### src/rtl/mdio_master.sv
// IEEE 802.3 clause-22 MDIO management master: free-running MDC divider plus a
// frame sequencer that issues one read or write frame per accepted request.
module mdio_master #(
    parameter int CLK_DIV = 20
) (
    input  logic        clk,
    input  logic        rst,
    input  logic        req_valid,
    output logic        req_ready,
    input  logic        req_write,
    input  logic [4:0]  req_phy_addr,
    input  logic [4:0]  req_reg_addr,
    input  logic [15:0] req_wdata,
    output logic        rsp_valid,
    output logic [15:0] rsp_rdata,
    output logic        rsp_err,
    output logic        busy,
    output logic        mdc,
    output logic        mdio_o,
    output logic        mdio_oe,
    input  logic        mdio_i
);

    typedef enum logic [2:0] {
        ST_IDLE,
        ST_PREAMBLE,
        ST_START,
        ST_OPCODE,
        ST_PHYAD,
        ST_REGAD,
        ST_TA,
        ST_DATA
    } state_t;

    localparam logic [7:0] DIV_LAST = 8'(CLK_DIV - 1);

    logic [7:0]  div_cnt_r;
    logic        mdc_r;
    logic        tc_s;
    logic        fall_evt_s;
    logic        rise_evt_s;

    state_t      state_r;
    logic [5:0]  bit_cnt_r;
    logic        start_pend_r;
    logic        is_read_r;
    logic [63:0] frame_r;
    logic [15:0] rd_sh_r;
    logic        ta_err_r;
    logic        mdio_o_r;
    logic        mdio_oe_r;
    logic        req_ready_r;
    logic        busy_r;
    logic        rsp_valid_r;
    logic [15:0] rsp_rdata_r;
    logic        rsp_err_r;

    // Index of the last bit of each frame field.
    function automatic logic [5:0] field_last(input state_t s);
        logic [5:0] last;
        case (s)
            ST_PREAMBLE: last = 6'd31;
            ST_START:    last = 6'd1;
            ST_OPCODE:   last = 6'd1;
            ST_PHYAD:    last = 6'd4;
            ST_REGAD:    last = 6'd4;
            ST_TA:       last = 6'd1;
            ST_DATA:     last = 6'd15;
            default:     last = 6'd0;
        endcase
        return last;
    endfunction

    // Field sequence; anything unexpected falls back to IDLE.
    function automatic state_t field_next(input state_t s);
        state_t nxt;
        case (s)
            ST_PREAMBLE: nxt = ST_START;
            ST_START:    nxt = ST_OPCODE;
            ST_OPCODE:   nxt = ST_PHYAD;
            ST_PHYAD:    nxt = ST_REGAD;
            ST_REGAD:    nxt = ST_TA;
            ST_TA:       nxt = ST_DATA;
            default:     nxt = ST_IDLE;
        endcase
        return nxt;
    endfunction

    // MDC divider: toggle mdc and wrap on terminal count.
    always_ff @(posedge clk) begin
        if (!rst) begin
            div_cnt_r <= 8'd0;
            mdc_r     <= 1'b0;
        end else if (div_cnt_r == DIV_LAST) begin
            div_cnt_r <= 8'd0;
            mdc_r     <= ~mdc_r;
        end else begin
            div_cnt_r <= div_cnt_r + 8'd1;
        end
    end

    // MDC edge strobes, aligned with the clk edge that changes mdc.
    always_comb begin
        tc_s       = (div_cnt_r == DIV_LAST);
        fall_evt_s = tc_s && mdc_r;
        rise_evt_s = tc_s && !mdc_r;
    end

    // Frame sequencer, read sampling and handshake registers.
    always_ff @(posedge clk) begin
        if (!rst) begin
            state_r      <= ST_IDLE;
            bit_cnt_r    <= 6'd0;
            start_pend_r <= 1'b0;
            is_read_r    <= 1'b0;
            frame_r      <= 64'h0;
            rd_sh_r      <= 16'h0000;
            ta_err_r     <= 1'b0;
            mdio_o_r     <= 1'b1;
            mdio_oe_r    <= 1'b0;
            req_ready_r  <= 1'b1;
            busy_r       <= 1'b0;
            rsp_valid_r  <= 1'b0;
            rsp_rdata_r  <= 16'h0000;
            rsp_err_r    <= 1'b0;
        end else begin
            rsp_valid_r <= 1'b0;

            if (rise_evt_s && is_read_r) begin
                if (state_r == ST_TA && bit_cnt_r == 6'd1) begin
                    ta_err_r <= mdio_i;
                end else if (state_r == ST_DATA) begin
                    rd_sh_r <= {rd_sh_r[14:0], mdio_i};
                end
            end

            case (state_r)
                ST_IDLE: begin
                    if (start_pend_r) begin
                        // First bit waits for a fall event after the acceptance edge.
                        if (fall_evt_s) begin
                            start_pend_r <= 1'b0;
                            state_r      <= ST_PREAMBLE;
                            bit_cnt_r    <= 6'd0;
                            mdio_oe_r    <= 1'b1;
                            mdio_o_r     <= frame_r[63];
                            frame_r      <= {frame_r[62:0], 1'b0};
                        end
                    end else if (!req_ready_r) begin
                        req_ready_r <= 1'b1;
                        busy_r      <= 1'b0;
                    end else if (req_valid) begin
                        req_ready_r  <= 1'b0;
                        busy_r       <= 1'b1;
                        start_pend_r <= 1'b1;
                        is_read_r    <= !req_write;
                        frame_r      <= {32'hFFFF_FFFF, 2'b01,
                                         (req_write ? 2'b01 : 2'b10),
                                         req_phy_addr, req_reg_addr, 2'b10,
                                         (req_write ? req_wdata : 16'hFFFF)};
                    end
                end
                default: begin
                    if (fall_evt_s) begin
                        frame_r <= {frame_r[62:0], 1'b0};
                        if (bit_cnt_r == field_last(state_r)) begin
                            bit_cnt_r <= 6'd0;
                            state_r   <= field_next(state_r);
                        end else begin
                            bit_cnt_r <= bit_cnt_r + 6'd1;
                        end

                        if (state_r == ST_DATA && bit_cnt_r == 6'd15) begin
                            mdio_oe_r   <= 1'b0;
                            mdio_o_r    <= 1'b1;
                            rsp_valid_r <= 1'b1;
                            if (is_read_r) begin
                                rsp_rdata_r <= rd_sh_r;
                                rsp_err_r   <= ta_err_r;
                            end
                        end else if (is_read_r && state_r == ST_REGAD && bit_cnt_r == 6'd4) begin
                            // Release the line to the PHY for turnaround and data.
                            mdio_oe_r <= 1'b0;
                            mdio_o_r  <= 1'b1;
                        end else if (mdio_oe_r) begin
                            mdio_o_r <= frame_r[63];
                        end else begin
                            mdio_o_r <= 1'b1;
                        end
                    end
                end
            endcase
        end
    end

    assign mdc       = mdc_r;
    assign mdio_o    = mdio_o_r;
    assign mdio_oe   = mdio_oe_r;
    assign req_ready = req_ready_r;
    assign busy      = busy_r;
    assign rsp_valid = rsp_valid_r;
    assign rsp_rdata = rsp_rdata_r;
    assign rsp_err   = rsp_err_r;

endmodule

### config.mk
export PLATFORM = ihp-sg13g2
export DESIGN_NAME = mdio_master
export DESIGN_NICKNAME = d
export VERILOG_FILES = /design/src/rtl/mdio_master.sv
export SDC_FILE = /design/constraint.sdc
export NUM_CORES = 1
export LEC_CHECK = 0
export BUFFER_PORTS_ARGS = -buffer_cell sg13g2_buf_2
export CAP_MARGIN = 20
export CORE_UTILIZATION = 40
export DETAILED_ROUTE_END_ITERATION = 7
export RECOVER_POWER = 100
export SYNTH_ARGS = -nofsm -noshare
export SYNTH_HDL_FRONTEND = slang
export SYNTH_SLANG_ARGS = --single-unit
export TNS_END_PERCENT = 50
### constraint.sdc
create_clock -name clk -period 1.7 [get_ports clk]
set_input_delay 0.34 -clock clk [delete_from_list [all_inputs] [get_ports clk]]
set_output_delay 0.34 -clock clk [all_outputs]
set_load 0.005 [all_outputs]
### ihp-sg13g2_excerpts/config.mk
# From ihp-sg13g2/config.mk (excerpt)
# A value set with ?= is a default, which the design's own settings replace.
export DONT_USE_CELLS += \
sg13g2_lgcp_1 \
sg13g2_sighold \
sg13g2_slgcp_1 \
sg13g2_dfrbp_2
export CORE_MARGIN ?= 17.5
export PLACE_DENSITY ?= 0.65
export MIN_ROUTING_LAYER    ?= Metal2
export MAX_ROUTING_LAYER    ?= Metal5
### ihp-sg13g2_excerpts/tech.lef
# From ihp-sg13g2/lef/sg13g2_tech.lef (excerpt)
LAYER Metal1
  TYPE ROUTING ;
  DIRECTION HORIZONTAL ;
  PITCH 0.42 ;
  WIDTH 0.16 ;
END Metal1
LAYER Metal2
  TYPE ROUTING ;
  DIRECTION VERTICAL ;
  PITCH 0.48 ;
  WIDTH 0.20 ;
END Metal2
LAYER Metal3
  TYPE ROUTING ;
  DIRECTION HORIZONTAL ;
  PITCH 0.42 ;
  WIDTH 0.20 ;
END Metal3
LAYER Metal4
  TYPE ROUTING ;
  DIRECTION VERTICAL ;
  PITCH 0.48 ;
  WIDTH 0.20 ;
END Metal4
LAYER Metal5
  TYPE ROUTING ;
  DIRECTION HORIZONTAL ;
  PITCH 0.42 ;
  WIDTH 0.20 ;
END Metal5
# From ihp-sg13g2/lef/sg13g2_stdcell.lef (excerpt)
SITE CoreSite
  CLASS CORE ;
  SIZE 0.48 BY 3.78 ;
END CoreSite
### ihp-sg13g2_excerpts/setRC.tcl
# From ihp-sg13g2/setRC.tcl (excerpt)
# Resistance in kohm and capacitance in pF, per um of wire. Final timing uses extracted values instead.
set_layer_rc -layer Metal2 -resistance 2.53519E-03 -capacitance 1.69121E-04
set_layer_rc -layer Metal3 -resistance 1.54329E-03 -capacitance 1.82832E-04
set_layer_rc -layer Metal4 -resistance 6.31424E-04 -capacitance 1.66454E-04
set_layer_rc -layer Metal5 -resistance 6.84051E-04 -capacitance 8.57431E-05
set_wire_rc -signal -resistance 2.07259E-03 -capacitance 1.73072E-04
set_wire_rc -clock -resistance 2.48603E-03 -capacitance 1.44812E-04
### ihp-sg13g2_excerpts/cells.lib
/* Excerpt of the cell library that the flow read, with its values unchanged. Cells: for some kinds
   of gate, the type with the most instances after synthesis of the first run. Some cells of the
   worst setup path after synthesis of the first run are included. Some of that path's arcs have
   their delay table, with only the index points near the path's slews and loads. Where several
   tables fit an arc's edges, the slowest sets its delay; tables that set no delay on this path are
   left out. Everything else is left out. */
/* ihp-sg13g2/lib/sg13g2_stdcell_typ_1p20V_25C.lib */
library (sg13g2_stdcell_typ_1p20V_25C) {
  delay_model : table_lookup;
  capacitive_load_unit (1,pf);
  leakage_power_unit : "1pW";
  time_unit : "1ns";
  voltage_unit : "1V";
  nom_temperature : 25;
  nom_voltage : 1.2;
  operating_conditions (sg13g2_stdcell_typ_1p20V_25C) {
    process : 1;
    temperature : 25;
    voltage : 1.2;
  }
  lu_table_template (TIMING_DELAY_7x7ds1) {
    variable_1 : input_net_transition;
    variable_2 : total_output_net_capacitance;
  }
  cell (sg13g2_a21oi_1) {
    area : 9.072;
    cell_leakage_power : 114.477;
    pin (Y) {
      direction : "output";
      function : "!((A1*A2)+B1)";
    }
    pin (A1) {
      direction : "input";
      capacitance : 0.00301392;
    }
    pin (A2) {
      direction : "input";
      capacitance : 0.00304949;
    }
    pin (B1) {
      direction : "input";
      capacitance : 0.00287829;
    }
  }
  cell (sg13g2_and2_1) {
    area : 9.072;
    pin (X) {
      direction : "output";
      function : "(A*B)";
      timing () {
        related_pin : "A";
        timing_sense : positive_unate;
        timing_type : combinational;
        cell_rise (TIMING_DELAY_7x7ds1) {
          index_1 ("0.0186, 0.0966, 0.174");
          index_2 ("0.001, 0.0234, 0.039");
          values ( \
            "0.0662975, 0.135082, 0.178785", \
            "0.0984872, 0.168245, 0.211872", \
            "0.119611, 0.190195, 0.234048" \
          );
        }
      }
    }
    pin (A) {
      direction : "input";
      capacitance : 0.00254256;
    }
    pin (B) {
      direction : "input";
      capacitance : 0.00253612;
    }
  }
  cell (sg13g2_buf_8) {
    area : 23.5872;
    pin (X) {
      direction : "output";
      function : "A";
      timing () {
        related_pin : "A";
        timing_sense : positive_unate;
        timing_type : combinational;
        cell_fall (TIMING_DELAY_7x7ds1) {
          index_1 ("0.0186, 0.0966, 0.174");
          index_2 ("0.001, 0.1872");
          values ( \
            "0.0630408, 0.128584", \
            "0.100198, 0.166951", \
            "0.124937, 0.193854" \
          );
        }
      }
    }
    pin (A) {
      direction : "input";
      capacitance : 0.00856578;
    }
  }
  cell (sg13g2_dfrbpq_1) {
    area : 48.9888;
    cell_leakage_power : 510.516;
    pin (Q) {
      direction : "output";
      function : "IQ";
    }
    pin (CLK) {
      direction : "input";
      capacitance : 0.00276968;
    }
    pin (D) {
      direction : "input";
      capacitance : 0.00141962;
    }
    pin (RESET_B) {
      direction : "input";
      capacitance : 0.00508666;
    }
    ff (IQ,IQN) {
      clear : "RESET_B'";
      clocked_on : "CLK";
      next_state : "D";
    }
  }
  cell (sg13g2_mux2_1) {
    area : 18.144;
    pin (X) {
      direction : "output";
      function : "(!S*A0)+(S*A1)";
      timing () {
        related_pin : "S";
        timing_sense : negative_unate;
        timing_type : combinational;
        when : "(A0 * !A1)";
        cell_rise (TIMING_DELAY_7x7ds1) {
          index_1 ("0.0186, 0.0966");
          index_2 ("0.001, 0.0234, 0.039");
          values ( \
            "0.115562, 0.184804, 0.228487", \
            "0.148863, 0.218209, 0.261906" \
          );
        }
      }
    }
    pin (A0) {
      direction : "input";
      capacitance : 0.00278055;
    }
    pin (A1) {
      direction : "input";
      capacitance : 0.00288461;
    }
    pin (S) {
      direction : "input";
      capacitance : 0.00505031;
    }
  }
  cell (sg13g2_nand2_1) {
    area : 7.2576;
    cell_leakage_power : 81.2456;
    pin (Y) {
      direction : "output";
      function : "!(A*B)";
    }
    pin (A) {
      direction : "input";
      capacitance : 0.00288593;
    }
    pin (B) {
      direction : "input";
      capacitance : 0.00297812;
    }
  }
  cell (sg13g2_nand4_1) {
    area : 10.8864;
    pin (Y) {
      direction : "output";
      function : "!(A*B*C*D)";
      timing () {
        related_pin : "C";
        timing_sense : negative_unate;
        timing_type : combinational;
        cell_fall (TIMING_DELAY_7x7ds1) {
          index_1 ("0.0186, 0.0966, 0.174");
          index_2 ("0.001, 0.0234, 0.039");
          values ( \
            "0.0791897, 0.257114, 0.379621", \
            "0.10484, 0.287102, 0.410026", \
            "0.122763, 0.31317, 0.436788" \
          );
        }
      }
    }
    pin (A) {
      direction : "input";
      capacitance : 0.00287103;
    }
    pin (B) {
      direction : "input";
      capacitance : 0.00301034;
    }
    pin (C) {
      direction : "input";
      capacitance : 0.00302907;
    }
    pin (D) {
      direction : "input";
      capacitance : 0.00299934;
    }
  }
  cell (sg13g2_nor2_2) {
    area : 10.8864;
    pin (Y) {
      direction : "output";
      function : "!(A+B)";
      timing () {
        related_pin : "B";
        timing_sense : negative_unate;
        timing_type : combinational;
        cell_rise (TIMING_DELAY_7x7ds1) {
          index_1 ("0.0966, 0.174");
          index_2 ("0.001, 0.0234");
          values ( \
            "0.0515849, 0.133242", \
            "0.062146, 0.161613" \
          );
        }
      }
    }
    pin (A) {
      direction : "input";
      capacitance : 0.00580332;
    }
    pin (B) {
      direction : "input";
      capacitance : 0.00560432;
    }
  }
  cell (sg13g2_nor3_1) {
    area : 9.072;
    cell_leakage_power : 95.0841;
    pin (Y) {
      direction : "output";
      function : "!(A+B+C)";
    }
    pin (A) {
      direction : "input";
      capacitance : 0.00301098;
    }
    pin (B) {
      direction : "input";
      capacitance : 0.00302226;
    }
    pin (C) {
      direction : "input";
      capacitance : 0.00289876;
    }
  }
  cell (sg13g2_o21ai_1) {
    area : 9.072;
    cell_leakage_power : 126.64;
    pin (Y) {
      direction : "output";
      function : "!((A1+A2)*B1)";
    }
    pin (A1) {
      direction : "input";
      capacitance : 0.00337155;
    }
    pin (A2) {
      direction : "input";
      capacitance : 0.0033406;
    }
    pin (B1) {
      direction : "input";
      capacitance : 0.00320963;
    }
  }
}
# == After elaboration in Yosys (flattened, before gate mapping) ==
# Cells that the tools add are included.
# totals
regBits,123
in_bits,31
elab_cells,112
# classes
reduce_logical,27
mux,44
eq_ne,17
n_addsub,2
bitwise_logic,6
# op_table
cell,n
64-bit 2-to-1 mux,5
6-bit 2-to-1 mux,8
1-bit 2-to-1 mux,22
5-bit one-hot mux with 4 select lines,1
3-bit one-hot mux with 6 select lines,1
16-bit 2-to-1 mux,1
4-bit AND reduction,4
3-bit 2-to-1 mux,5
"3-bit == test, second input constant",4
3-bit AND reduction,3
"8-bit by 1-bit adder with 8-bit output, second input constant",1
"8-bit by 5-bit == test with 1-bit output, second input constant",1
1-bit logical AND,7
"6-bit by 1-bit adder with 6-bit output, second input constant",1
"3-bit by 2-bit == test with 1-bit output, second input constant",2
"6-bit by 1-bit == test with 1-bit output, second input constant",1
"6-bit by 3-bit == test with 1-bit output, second input constant",1
"6-bit by 4-bit == test with 1-bit output, second input constant",1
6-bit == test,1
"2-bit inequality test, second input constant",3
"3-bit inequality test, second input constant",2
1-bit NOT,6
2-bit AND reduction,3
3-bit OR reduction,2
7 further kinds,10

# == Logic depth before layout (Yosys ltp) ==
# Gate-level depths: netlist of the first run.
# depth
depth_word,10
mapped_depth,9

# == Worst setup path before layout of the first run ==
# Ideal clock, no wire load.
# synth_path
path_type,flip-flop to flip-flop
startpoint,reg div_cnt_r[0]
endpoint,"reg rsp_rdata_r[10], in the netlist rsp_rdata[10]"
arrival_time_ps,1124
n_path_buf,3
t_required_ps,1583
setup_ps,117
slack_ps,459
path_stages_with_launch,10
path_cell_list,dfrbpq_1 and2_1 buf_2 nand4_1 nor2_2 nand3_1 buf_4 buf_8 mux2_1 and2_1
# synth_between
elab_chain_len,3
# synth_rtl
element,line,text
from (decl),37,logic [7:0] div_cnt_r;
from (signal assigned),98,div_cnt_r <= div_cnt_r + 8'd1;
8-bit by 5-bit == test with 1-bit output,104,tc_s = (div_cnt_r == DIV_LAST);
1-bit logical AND,105,fall_evt_s = tc_s && mdc_r;
4-bit AND reduction (no line),--,
to (signal assigned),178,rsp_rdata_r <= rd_sh_r;
to (decl),55,logic [15:0] rsp_rdata_r;
# Every way passes these cells.
# A chain may end at the register's enable or synchronous reset.

# == Final worst setup path of the first run ==
# layout_path
startpoint,reg state_r[2]
endpoint,reg frame_r[21]
# layout_between
elab_chain_len,3
# layout_rtl
element,line,text
from (decl),43,state_t state_r;
from (signal assigned),168,state_r <= field_next(state_r);
3-bit logical NOT *,137,case (state_r)
3-bit inequality test (no line),--,
2-bit AND reduction (no line),--,
to (signal assigned),147,"frame_r <= {frame_r[62:0], 1'b0};"
to (signal assigned),157,"frame_r <= {32'hFFFF_FFFF, 2'b01,"
to (signal assigned),165,"frame_r <= {frame_r[62:0], 1'b0};"
to (decl),47,logic [63:0] frame_r;
# Mark *: on every way between the ends. The rest lies on a longest branch, timed or not.

# == Cells and area after synthesis of the first run, for the excerpt's cell types ==
# synth_cell_usage
cell,n,area_um2
dfrbpq_1,123,6025.6
nor3_1,74,671.3
a21oi_1,61,553.4
o21ai_1,60,544.3
nand2_1,46,333.8
and2_1,21,190.5
mux2_1,17,308.4
nand4_1,4,43.5
nor2_2,4,43.5
buf_8,1,23.6
other types (24),203,1852.0
all cells,614,10590.2

# == Worst setup path after synthesis of the first run, arc by arc ==
# Ideal clock, no wire load.
# synth_path_start
path_type,flip-flop to flip-flop
launch_clk_at_ns,0.0000
# synth_path_arcs
cell,arc,edge_in_out,in_slew_ns,load_cap_pF,arc_delay_ns
dfrbpq_1,CLK->Q,rise->rise,0.0000,0.0112,0.1770
and2_1,A->X,rise->rise,0.0564,0.0027,0.0870
buf_2,A->X,rise->rise,0.0264,0.0139,0.0796
nand4_1,C->Y,rise->fall,0.0402,0.0111,0.1674
nor2_2,B->Y,fall->rise,0.1606,0.0118,0.1070
nand3_1,B->Y,rise->fall,0.0894,0.0036,0.0932
buf_4,A->X,fall->fall,0.0636,0.0434,0.1137
buf_8,A->X,fall->fall,0.0483,0.0500,0.0946
mux2_1,S->X,fall->rise,0.0350,0.0026,0.1275
and2_1,B->X,rise->rise,0.0313,0.0014,0.0772
# synth_capture
arrival_time_ns,1.1241
t_required_ns,1.5831
slack_ns,0.4590

==> summary.md, run 1 <==
| Metric | Value |
|---|---|
| Status | `finished, violations left` |
| Violated checks | `max-fanout violations` |
| Cell mode on critical path | `buf_1` |
| CTS tree | `done` |
| Final Util | `52.4%` |
| Initial antenna violation count | `0` |
| H-tree levels | `5` |
| Layout net count | `a little under 900` |
| Crit path max-delay family | `buffers and inverters` |
| Sequential share of the synthesized area | `a little under three fifths` |
| Post-layout minimum cycle time | `roughly 1600 ps` |
| Critical path cell sequence | `nor3_2 -> nand2b_2 -> buf_1 -> nor2_1 -> buf_1 -> buf_1 -> a22oi_1 -> a21oi_1` |
| Metal3 WL post-DR | `between 7 and 8 mm` |
| Max Cap Viol | `0` |
| Area grow syn2layout | `27.5%` |
| Max transition margin | `89.1%` |
| Post-Syn Instances | `roughly 610` |
| Ys Warns | `1` |
| Worst path buffer plus inverter count | `3` |
| Crit share post-route | `between 90 and 100%` |
| Critical path peak fanout | `8` |
| Die area | `0.0391 mm2` |
| Clock share of power | `roughly 47%` |
| Wire length of the first global-routing pass | `between 30 and 40 mm` |
| Flops & latches, synth | `~120` |
| FP Rows | `between 40 and 50` |
| Drt wl/cell | `21.6 um` |
| Yosys top cell area share | `between 50 and 60%` |
| Worst Tran Pin Value | `approximately 270 ps` |
| Ant. Diodes | `0` |
| Core ar. | `roughly 0.026 mm2` |
| Metal2 wire length | `roughly 11 mm` |
| Post-synth top area cell | `dfrbpq_1` |
| GRT Total Usage | `6.62%` |
| Drt pass-1 iters | `4` |
| Largest net degree at the start of global routing | `17` |
| Crit start category | `flop` |
| Drt first-iter violations | `about 200` |
| Worst EP arrival | `about 1800 ps` |
| Initial Utilization | `41.1%` |
| DIE WIDTH | `198 um` |
| Dpl cell area | `0.0120 mm2` |
| Largest cells by area after synthesis | `dfrbpq_1, nor3_1, a21oi_1` |
| Synth Cell Area | `~0.011 mm2` |
| Buffer count from post-CTS setup fixing | `0` |
| Hold Crit Class | `in2reg` |
| Die Span Y | `between 150 and 200 um` |
| Setup TNS after final layout | `0 ps` |
| Critical-path top delay cell | `buf_1` |
| Distinct cells, synth | `34` |
| Post-synth top cells | `dfrbpq_1, nor3_1, nor2_1, a21oi_1, o21ai_1` |
| Worst-Skew Late Latency | `about 360 ps` |
| Combinational share of power | `between 3 and 4%` |
| Pint | `0.00702 W` |
| Via/cell ratio | `around 5.6` |
| I/O pin total | `between 50 and 60` |
| Clk sink count | `approximately 120` |
| Clk pin slew, worst setup/hold paths | `20 ps` |
| CP required | `1930 ps` |
| Top_reg_cell synth | `dfrbpq_1` |
| Max-fanout violation count | `1` |
| Endpoint class of the critical path | `flop` |
| Max Buffers Root-to-Sink | `3` |
| Max VDD drop | `between 5 and 6 mV` |
| Pins Over Slew Limit | `0` |
| Sw Ratio | `around 16%` |
| Most numerous cell in the Yosys netlist | `dfrbpq_1` |
| Crit Path Class | `reg2reg` |
| PwrDens | `620 mW/mm2` |
| Final setup viols | `0` |
| # port buffers | `between 50 and 60` |
| Leak Pwr | `about 840 nW` |
| Num CTS Buffers | `between 40 and 50` |
| CP max stage delay | `between 200 and 300 ps` |
| # Taps | `0` |
| Total Wirelength | `around 19 mm` |
| WL Metal4 | `between 500 and 600 um` |
| RSZ-0062 raised after global routing | `false` |
| Switching power of the nets | `0.00135 W` |
| Max Clock Freq | `0.639 GHz` |
| Hpwl dp | `roughly 14 mm` |
| Vias in the first global route | `approximately 5000` |
| Sequential Power Share | `49.8%` |
| Via Count | `about 4800` |
| Layout cell share with drive strength beyond 1 | `between 10% and 20%` |
| Routed Antenna Nets | `0` |
| Fin. Hold Viols | `0` |
| Congestion Overflow GR | `0` |
| Residual DRC | `0` |
| Clock Skews | `4.66 ps` |
| Final GP Congestion | `0.490` |
| Clk root buf | `buf_8` |
| Syn_area_per_cell | `around 17 um2` |
| Finished layout cell area | `between 0.01 and 0.015 mm2` |
cell families after synthesis:
| family | synth area share, % |
|---|---|
| compound gates | 12.3 |
| xor+xnor | 1.23 |
| buf+inv | 5.07 |
| flops | 56.9 |
| mux | 2.91 |
| other cells | 0.0685 |
| simple gates | 21.5 |
registers in the layout, summed over array words and instances (netlist names), 3 cells and up:
name / count
rd_sh_r: 16
bit_cnt_r: 6
div_cnt_r: 8
state_r: 3
frame_r: 64
rsp_rdata: 16
worst register-to-register path, stage by stage (launching register included):
cell and delay (ps):
dfrbpq_1 230, nor3_2 160, nand2b_2 80, buf_1 110
nor2_1 200, buf_1 260, buf_1 230, a22oi_1 100
a21oi_1 80
cell usage in the layout, fill, tap and decap left out, types with 3 or more instances in the layout:
cell type  Yosys  layout
dfrbpq_1     123     123
tiehi          1     123
buf_1         28      88
nor3_1        74      73
nor2_1        62      64
a21oi_1       61      61
o21ai_1       60      60
nand2_1       46      47
buf_8          1      35
buf_2         22      34
and2_1        21      21
mux2_1        17      17
buf_16         0      16
or2_1         15      15
nand3_1       14      14
inv_1          7      12
a22oi_1       12      12
xnor2_1        6       6
nand4_1        4       4
and4_1         4       4
a21o_1         4       4
or3_1          3       3
nand2b_1       3       3
and3_1         3       3
xor2_1         3       3
area by class of cell:
cell class	count	area, um2
fill	1461	12300
multi-input combinational	427	4020
clock buffer	49	1500
sequential	123	6030
tie	123	893
timing repair buffer	124	994
clock inverter	5	27.2
inverter	7	38.1
power by group through the flow:
stage	Combinational [W]	Clock, W	Sequential (W)
final	0.000307	0.00389	0.00417
after global routing	0.000353	0.00412	0.00418
after CTS	0.000307	0.00396	0.00417
after detailed placement	0.000305	0	0.00420
after global placement	0.000294	0	0.00419
after floorplan	0.000210	0	0.00417
through the flow:
| step | total power, W | setup slack, ps | instances | hold WS [ps] |
|---|---|---|---|---|
| floorplan | 0.00438 | 459 | 736 | 256 |
| global placement | 0.00448 | 194 | 803 | 265 |
| detailed placement | 0.00450 | 142 | 804 | 283 |
| CTS | 0.00843 | 132 | 858 | 136 |
| global route | 0.00865 | 5.25 | 858 | 139 |
| finish | 0.00837 | 135 | 858 | 157 |
final timing paths:
path	start	endpoint	slack, ps	depth (start not counted)
setup / recovery	state_r[2]	frame_r[21]	130	8
hold / removal	mdio_i	rd_sh_r[0]	160	3
setup reg to reg	state_r[2]	frame_r[21]	130	8
hold reg to reg	div_cnt_r[0]	div_cnt_r[0]	280	1
timing repair:
| action | CTS | global route |
|---|---|---|
| gates resized for setup | 0 | 1 |
| endpoints found under the setup margin | 0 | 10 |
| hold buffers | 0 | 0 |
metal layers:
metal / global-route usage (%) / part of all wire [%]
Metal5: 0 / 0
Metal4: 0.170 / 2.8
Metal3: 9.87 / 40
Metal2: 17.2 / 57
Power figures use the tool's default switching activity.
==> run 2, diff against run 1 <==
--- a/config.mk
+++ b/config.mk
@@ -7,6 +7,7 @@
 export LEC_CHECK = 0
 export BUFFER_PORTS_ARGS = -buffer_cell sg13g2_buf_2
 export CAP_MARGIN = 20
+export CORE_ASPECT_RATIO = 1.5
 export CORE_UTILIZATION = 40
 export DETAILED_ROUTE_END_ITERATION = 7
 export RECOVER_POWER = 100
==> constraint.sdc (replaced) <==
create_clock -name clk -period 1.3 [get_ports clk]
set_input_delay 0.26 -clock clk [delete_from_list [all_inputs] [get_ports clk]]
set_output_delay 0.26 -clock clk [all_outputs]
set_load 0.005 [all_outputs]
==> run 2 against run 1 <==
The flow finishes with violations (max-fanout violations, negative setup slack); worst setup slack lost 200 ps; worst hold slack lost 69 ps; register-to-register slack lost 200 ps; power up 32%; utilization rose by 6.0 points; design area increased by 13%; highest routed layer is now Metal5.
==> summary.md, run 2 (synthesized netlist as in run 1, its figures left out) <==
| Metric | Value |
|---|---|
| Flip-flop count of the largest register after layout | `64 (unchanged)` |
| DIE WIDTH | `168 um (-15%)` |
| # Taps | `0 (unchanged)` |
| Wire length of the first global-routing pass | `31.6 mm (+2.4%)` |
| CP required | `1540 ps (-390 ps)` |
| Final GP Congestion | `0.456 (-6.9%)` |
| Clk root buf | `buf_8` |
| Fillers | `1363 (-6.7%)` |
| Num CTS Buffers | `49 (unchanged)` |
| Crit Path Class | `reg2reg` |
| Initial antenna violation count | `0 (unchanged)` |
| Vias in the first global route | `5128 (+3.3%)` |
| Crit start category | `flop` |
| Max transition margin | `91.2% (+2.2 points)` |
| Endpoint class of the critical path | `flop` |
| # port buffers | `53 (unchanged)` |
| Residual DRC | `0 (unchanged)` |
| Max-fanout violation count | `1 (unchanged)` |
| Ant. Diodes | `0 (unchanged)` |
| Pint | `0.00923 W (+32%)` |
| Pins Over Slew Limit | `0 (unchanged)` |
| Leak Pwr | `797 nW (-5.3%)` |
| Initial Utilization | `40.7% (-0.45 points)` |
| Via Count | `5108 (+6.8%)` |
| Setup WS pre-CTS | `-110 ps (-252 ps)` |
| Drt wl/cell | `22.1 um (+2.2%)` |
| Max VDD drop | `20.7 mV (+270%)` |
| Most frequent cells in the layout | `tiehi, dfrbpq_1, buf_1, nor3_1, o21ai_1` |
| Via/cell ratio | `5.50 (-1.3%)` |
| Layout cell share with drive strength beyond 1 | `24.2% (+14 points)` |
| RSZ-0062 raised after global routing | `true` |
| Routed Antenna Nets | `0 (unchanged)` |
| Sw Ratio | `16.3% (+0.23 points)` |
| Commonest non-fill, non-tap cell in the layout | `tiehi` |
| Violated checks | `max-fanout violations, negative setup slack` |
| FP Rows | `52 (+24%)` |
| Post-layout minimum cycle time | `1360 ps (-205 ps)` |
| Hpwl dp | `14.2 mm (+3.7%)` |
| I/O pin total | `54 (unchanged)` |
| Combinational share of power | `4.4% (+0.7 points)` |
| H-tree levels | `5 (unchanged)` |
| Switching power of the nets | `0.00180 W (+34%)` |
| Final Util | `58.4% (+6.0 points)` |
| Drt first-iter violations | `291 (+44%)` |
| Total Wirelength | `20.5 mm (+11%)` |
| Sequential Power Share | `49.4% (-0.4 points)` |
| Die area | `0.0393 mm2 (+0.60%)` |
| Clk sink count | `123 (unchanged)` |
| Clock share of power | `46.2% (-0.3 points)` |
| Worst-Skew Late Latency | `370 ps (about the same)` |
| Clk pin slew, worst setup/hold paths | `20 ps (about the same)` |
| Core ar. | `0.0260 mm2 (+1.1%)` |
| Max Cap Viol | `0 (unchanged)` |
| CTS tree | `done` |
| Clock Skews | `15.4 ps (+10.7 ps)` |
| Fin. Hold Viols | `0 (unchanged)` |
| Max Buffers Root-to-Sink | `3 (unchanged)` |
| Final setup viols | `21 (+21)` |
| Worst Tran Pin Value | `220 ps (-54.6 ps)` |
| Layout net count | `956 (+7.9%)` |
| GRT Total Usage | `6.91% (+0.29 points)` |
| Drt pass-1 iters | `4 (unchanged)` |
| Status | `finished, violations left` |
| Worst EP arrival | `1600 ps (-200 ps)` |
| Area grow syn2layout | `43.6%` |
| Max Clock Freq | `0.735 GHz (+15%)` |
| Reg with most FFs | `frame_r` |
| Die Span Y | `234 um (+18%)` |
| PwrDens | `726 mW/mm2 (+17%)` |
| Crit share post-route | `105% (+13 points)` |
| Largest net degree at the start of global routing | `17 (unchanged)` |
| Worst setup margin | `-60.7 ps (-195 ps)` |
| Congestion Overflow GR | `0 (unchanged)` |
| Critical path peak fanout | `8 (unchanged)` |
| Hold Crit Class | `in2reg` |
## run 2: cell count changes in the layout (fill, tap and decap cells not counted), moves of 9 or more
| cell | delta |
|---|---|
| nor2_2 | +15 |
| nor3_1 | -10 |
| buf_4 | +9 |
| buf_8 | +24 |
| buf_16 | +10 |
| a21oi_1 | -18 |
| nor3_2 | +10 |
| nand2_1 | -22 |
| nor2_1 | -15 |
| a21oi_2 | +18 |
| nand2_2 | +22 |
| buf_2 | +20 |
## run 2: worst paths after layout
path | slack [ps] | end | startpoint | cells past startpoint
max | -60 | frame_r[1] | div_cnt_r[4] | 10
min | 90 | rd_sh_r[0] | mdio_i | 3
max reg2reg | -60 | frame_r[1] | div_cnt_r[4] | 10
min reg2reg | 290 | frame_r[19] | frame_r[19] | 2
## run 2: layout make-up
type	count	area (um2)	area share, %
clock buffers	49	1500	9.89
clock inverters	5	27.2	0.179
inverters	7	38.1	0.251
multi-input cells	427	4340	28.5
flip-flops and latches	123	6030	39.7
tie cells	123	893	5.87
repair buffers	194	2380	15.6
## run 2: layer usage
metal	routed length [um]	share of wire (%)	vias to the layer above	track usage [%]
Metal3	7290	36	128	9.01
Metal2	12400	60	2251	19.9
Metal4	730	3.6	4	0
Metal1	-	-	2725	-
Metal5	77	0.38	-	0
## run 2: critical path, stage by stage, from the launching register on
cell and delay, ps:
dfrbpq_1 180, nor2b_2 120, nand4_1 160, nor3_2 190, buf_1 130, buf_2 90, buf_8 80, buf_8 80
a21o_1 100, o21ai_1 50, a21oi_1 60
## run 2: power by group through the flow
stage	combinational, W	clock (W)	sequential [W]
floorplan	0.000274	0	0.00546
global placement	0.000417	0	0.00548
detailed placement	0.000430	0	0.00548
CTS	0.000434	0.00516	0.00544
global route	0.000550	0.00538	0.00546
finish	0.000488	0.00510	0.00545
## run 2: through the flow
| stage | TNS, ps | total power [W] | instance area, um2 | hold WS (ps) | cells |
|---|---|---|---|---|---|
| after global routing | -7800 | 0.0114 | 15200 | 41.6 | 928 |
| after global placement | -1370 | 0.00589 | 12500 | 278 | 846 |
| after floorplan | 0 | 0.00573 | 11500 | 256 | 736 |
| final | -430 | 0.0110 | 15200 | 88.2 | 928 |
| after CTS | -442 | 0.0110 | 14200 | 57.1 | 905 |
| after detailed placement | -4910 | 0.00591 | 12500 | 292 | 846 |
## run 2: repair_timing
item	in CTS	in global routing
pin swaps	11	35
hold buffers	0	0
endpoints found under the setup margin	97	103
gates resized for setup	45	108
setup buffers	5	23
cloned	0	0
==> run 3, diff against run 2 <==
--- a/config.mk
+++ b/config.mk
@@ -8,8 +8,9 @@
 export BUFFER_PORTS_ARGS = -buffer_cell sg13g2_buf_2
 export CAP_MARGIN = 20
 export CORE_ASPECT_RATIO = 1.5
-export CORE_UTILIZATION = 40
+export CORE_UTILIZATION = 53
 export DETAILED_ROUTE_END_ITERATION = 7
+export PLACE_DENSITY = 0.78
 export RECOVER_POWER = 100
 export SYNTH_ARGS = -nofsm -noshare
 export SYNTH_HDL_FRONTEND = slang
==> run 3 against run 2 <==
The run still ends with max-fanout violations, negative setup slack unresolved; non-clock buffer count down 9; worst setup slack about the same; die area down 20%; critical path type unchanged; via count up 3.5%; critical endpoint is now state_r[2]; cell count down 0.97%; sequential share of layout area up 1.8 points; clock-buffer cell count unchanged; global-route usage up 2.1 points; first-iteration DRC count up 37%; utilization up 16 points; worst hold slack worse by 14 ps; power about the same.
==> summary.md, run 3 (synthesized netlist as in run 1, its figures left out) <==
| Metric | Value |
|---|---|
| Fillers | `799 (-41%)` |
| Min-delay src | `mdio_i` |
| Register area | `0.00603 mm2 (about the same)` |
| Commonest non-fill, non-tap cell in the layout | `tiehi` |
| WHS Path Cells | `3 (unchanged)` |
| R2r worst-path depth | `8 (-2)` |
| Hpwl dp | `14.4 mm (+0.78%)` |
| Origin of the critical flop-to-flop path | `state_r[2]` |
| Area grow syn2layout | `37.5%` |
| Wire length of the first global-routing pass | `32.5 mm (+2.8%)` |
| Crit start category | `flop` |
| Flip-flop count of the largest register after layout | `64 (unchanged)` |
| Via Count | `5287 (+3.5%)` |
| Reg with most FFs | `frame_r` |
| CTS tree | `done` |
| Layout cell share with drive strength beyond 1 | `19.7% (-4.6 points)` |
| Initial Utilization | `54.3% (+14 points)` |
| Max VDD drop | `13.3 mV (-36%)` |
| Routed Antenna Nets | `0 (unchanged)` |
| Worst EP arrival | `1600 ps (about the same)` |
| CP required | `1540 ps (about the same)` |
| Worst-Skew Late Latency | `370 ps (about the same)` |
| H-tree levels | `5 (unchanged)` |
| # port buffers | `53 (unchanged)` |
| Drt wl/cell | `23.1 um (+4.5%)` |
| RSZ-0062 raised after global routing | `true` |
| Fin. Hold Viols | `0 (unchanged)` |
| Metal3 WL post-DR | `7.23 mm (-0.84%)` |
| Pins Over Slew Limit | `0 (unchanged)` |
| Pwr Total | `0.0110 W (about the same)` |
| R2R setup slack | `-60 ps (about the same)` |
| DIE WIDTH | `150 um (-10%)` |
| Clk sink count | `123 (unchanged)` |
| Core ar. | `0.0195 mm2 (-25%)` |
| PwrDens | `758 mW/mm2 (+4.5%)` |
| Max transition margin | `91.1% (-0.10 points)` |
| Post-layout minimum cycle time | `1360 ps (+0.331 ps)` |
| Final setup viols | `10 (-52%)` |
| Status | `finished, violations left` |
| Violated checks | `max-fanout violations, negative setup slack` |
| Clk pin slew, worst setup/hold paths | `20 ps (about the same)` |
| Crit Path Class | `reg2reg` |
| Leak Pwr | `430 nW (-46%)` |
| Die Span Y | `208 um (-11%)` |
| Max Cap Viol | `0 (unchanged)` |
| # Taps | `0 (unchanged)` |
| Worst setup margin | `-61.1 ps (-0.331 ps)` |
| GRT Total Usage | `8.98% (+2.1 points)` |
| Residual DRC | `0 (unchanged)` |
| Critical path peak fanout | `5 (-3)` |
| FF-to-FF End | `state_r[2]` |
| Footprint of the multi-input gates | `0.00421 mm2 (-2.8%)` |
| Congestion Overflow GR | `0 (unchanged)` |
| Drt pass-1 iters | `4 (unchanged)` |
| Max-fanout violation count | `1 (unchanged)` |
| Crit share post-route | `105% (about the same)` |
| Die area | `0.0313 mm2 (-20%)` |
| Max Clock Freq | `0.735 GHz (about the same)` |
| Endpoint class of the critical path | `flop` |
| Vias in the first global route | `5138 (+0.20%)` |
| Total Wirelength | `21.2 mm (+3.5%)` |
| Critical path cell sequence | `buf_8 -> and4_1 -> a22oi_1 -> or3_1 -> a221oi_1 -> buf_2 -> a21o_1 -> a21oi_1` |
| I/O pin total | `54 (unchanged)` |
| Initial antenna violation count | `0 (unchanged)` |
| Final GP Congestion | `0.466 (+2.2%)` |
| FP Rows | `45 (-13%)` |
| Max Buffers Root-to-Sink | `3 (unchanged)` |
| Num CTS Buffers | `49 (unchanged)` |
| Layout net count | `947 (-0.94%)` |
| CP max stage delay | `210 ps (+20 ps)` |
| Critical-path top delay cell | `dfrbpq_2` |
| Metal2 wire length | `12.9 mm (+3.9%)` |
| Most frequent cells in the layout | `tiehi, dfrbpq_1, buf_1, nor3_1, o21ai_1` |
| Via/cell ratio | `5.75 (+4.5%)` |
| Hold Crit Class | `in2reg` |
| Ant. Diodes | `0 (unchanged)` |
| Drt first-iter violations | `399 (+37%)` |
| Worst Tran Pin Value | `222 ps (+2.49 ps)` |
| WL Metal4 | `1.09 mm (+49%)` |
| Clk root buf | `buf_8` |
| Hold EP | `rd_sh_r[0]` |
| Largest net degree at the start of global routing | `17 (unchanged)` |
| Clock Skews | `9.65 ps (-5.70 ps)` |
| Final Util | `74.6% (+16 points)` |
run 3: area by class of cell:
| class | count | share of cell area (%) |
|---|---|---|
| inverters | 7 | 0.262 |
| multi-input cells | 427 | 28.9 |
| repair buffers | 185 | 12.7 |
| clock inverters | 5 | 0.187 |
| clock buffers | 49 | 10.3 |
| tie cells | 123 | 6.13 |
| flip-flops and latches | 123 | 41.4 |
run 3: what timing repair did:
| item | 4_1_cts | 5_1_grt |
|---|---|---|
| setup buffers | 8 | 15 |
| gates resized for setup | 11 | 73 |
| pin swaps | 11 | 28 |
| gates cloned | 0 | 0 |
| setup endpoints to repair | 65 | 105 |
| hold buffers | 0 | 0 |
run 3: worst max-delay path, delay by kind of cell (launching register included):
family | cells | cell delay, ps
compound gates | 4 | 470
simple gates | 2 | 310
buf+inv | 2 | 240
flops | 1 | 210
run 3: layer usage:
metal | share of wire, % | up-vias | GRT usage [%]
Metal1 | - | 2712 | -
Metal5 | 0.085 | - | 0
Metal2 | 61 | 2381 | 26.2
Metal4 | 5.1 | 3 | 0.216
Metal3 | 34 | 191 | 11.2
run 3: worst max-delay path by stage:
stage	startpoint	end	slack [ps]	depth (start not counted)
after floorplan	div_cnt_r[0]	rsp_rdata[10]	60	9
after global placement	state_r[0]	frame_r[23]	-20	8
after detailed placement	div_cnt_r[1]	frame_r[36]	-90	7
after CTS	div_cnt_r[1]	state_r[2]	-20	7
after global routing	div_cnt_r[2]	frame_r[29]	-100	8
final	state_r[2]	state_r[2]	-60	8
run 3: power by group:
group          switching, W  total [W]  internal, W
Clock               0.00144    0.00509      0.00365
Combinational      0.000293   0.000498     0.000206
Sequential        0.0000779    0.00545      0.00537
run 3: metrics by stage:
stage / std cells / setup WS (ps) / cell area [um2] / hold slack (ps) / setup TNS, ps
finish: 919 / -61.1 / 14600 / 73.9 / -157
global route: 919 / -95.9 / 14600 / 50.6 / -4240
CTS: 905 / -18.4 / 14100 / 64.4 / -39.2
detailed placement: 843 / -86.3 / 12400 / 283 / -2160
global placement: 843 / -25.0 / 12400 / 279 / -144
floorplan: 736 / 59.0 / 11500 / 256 / 0
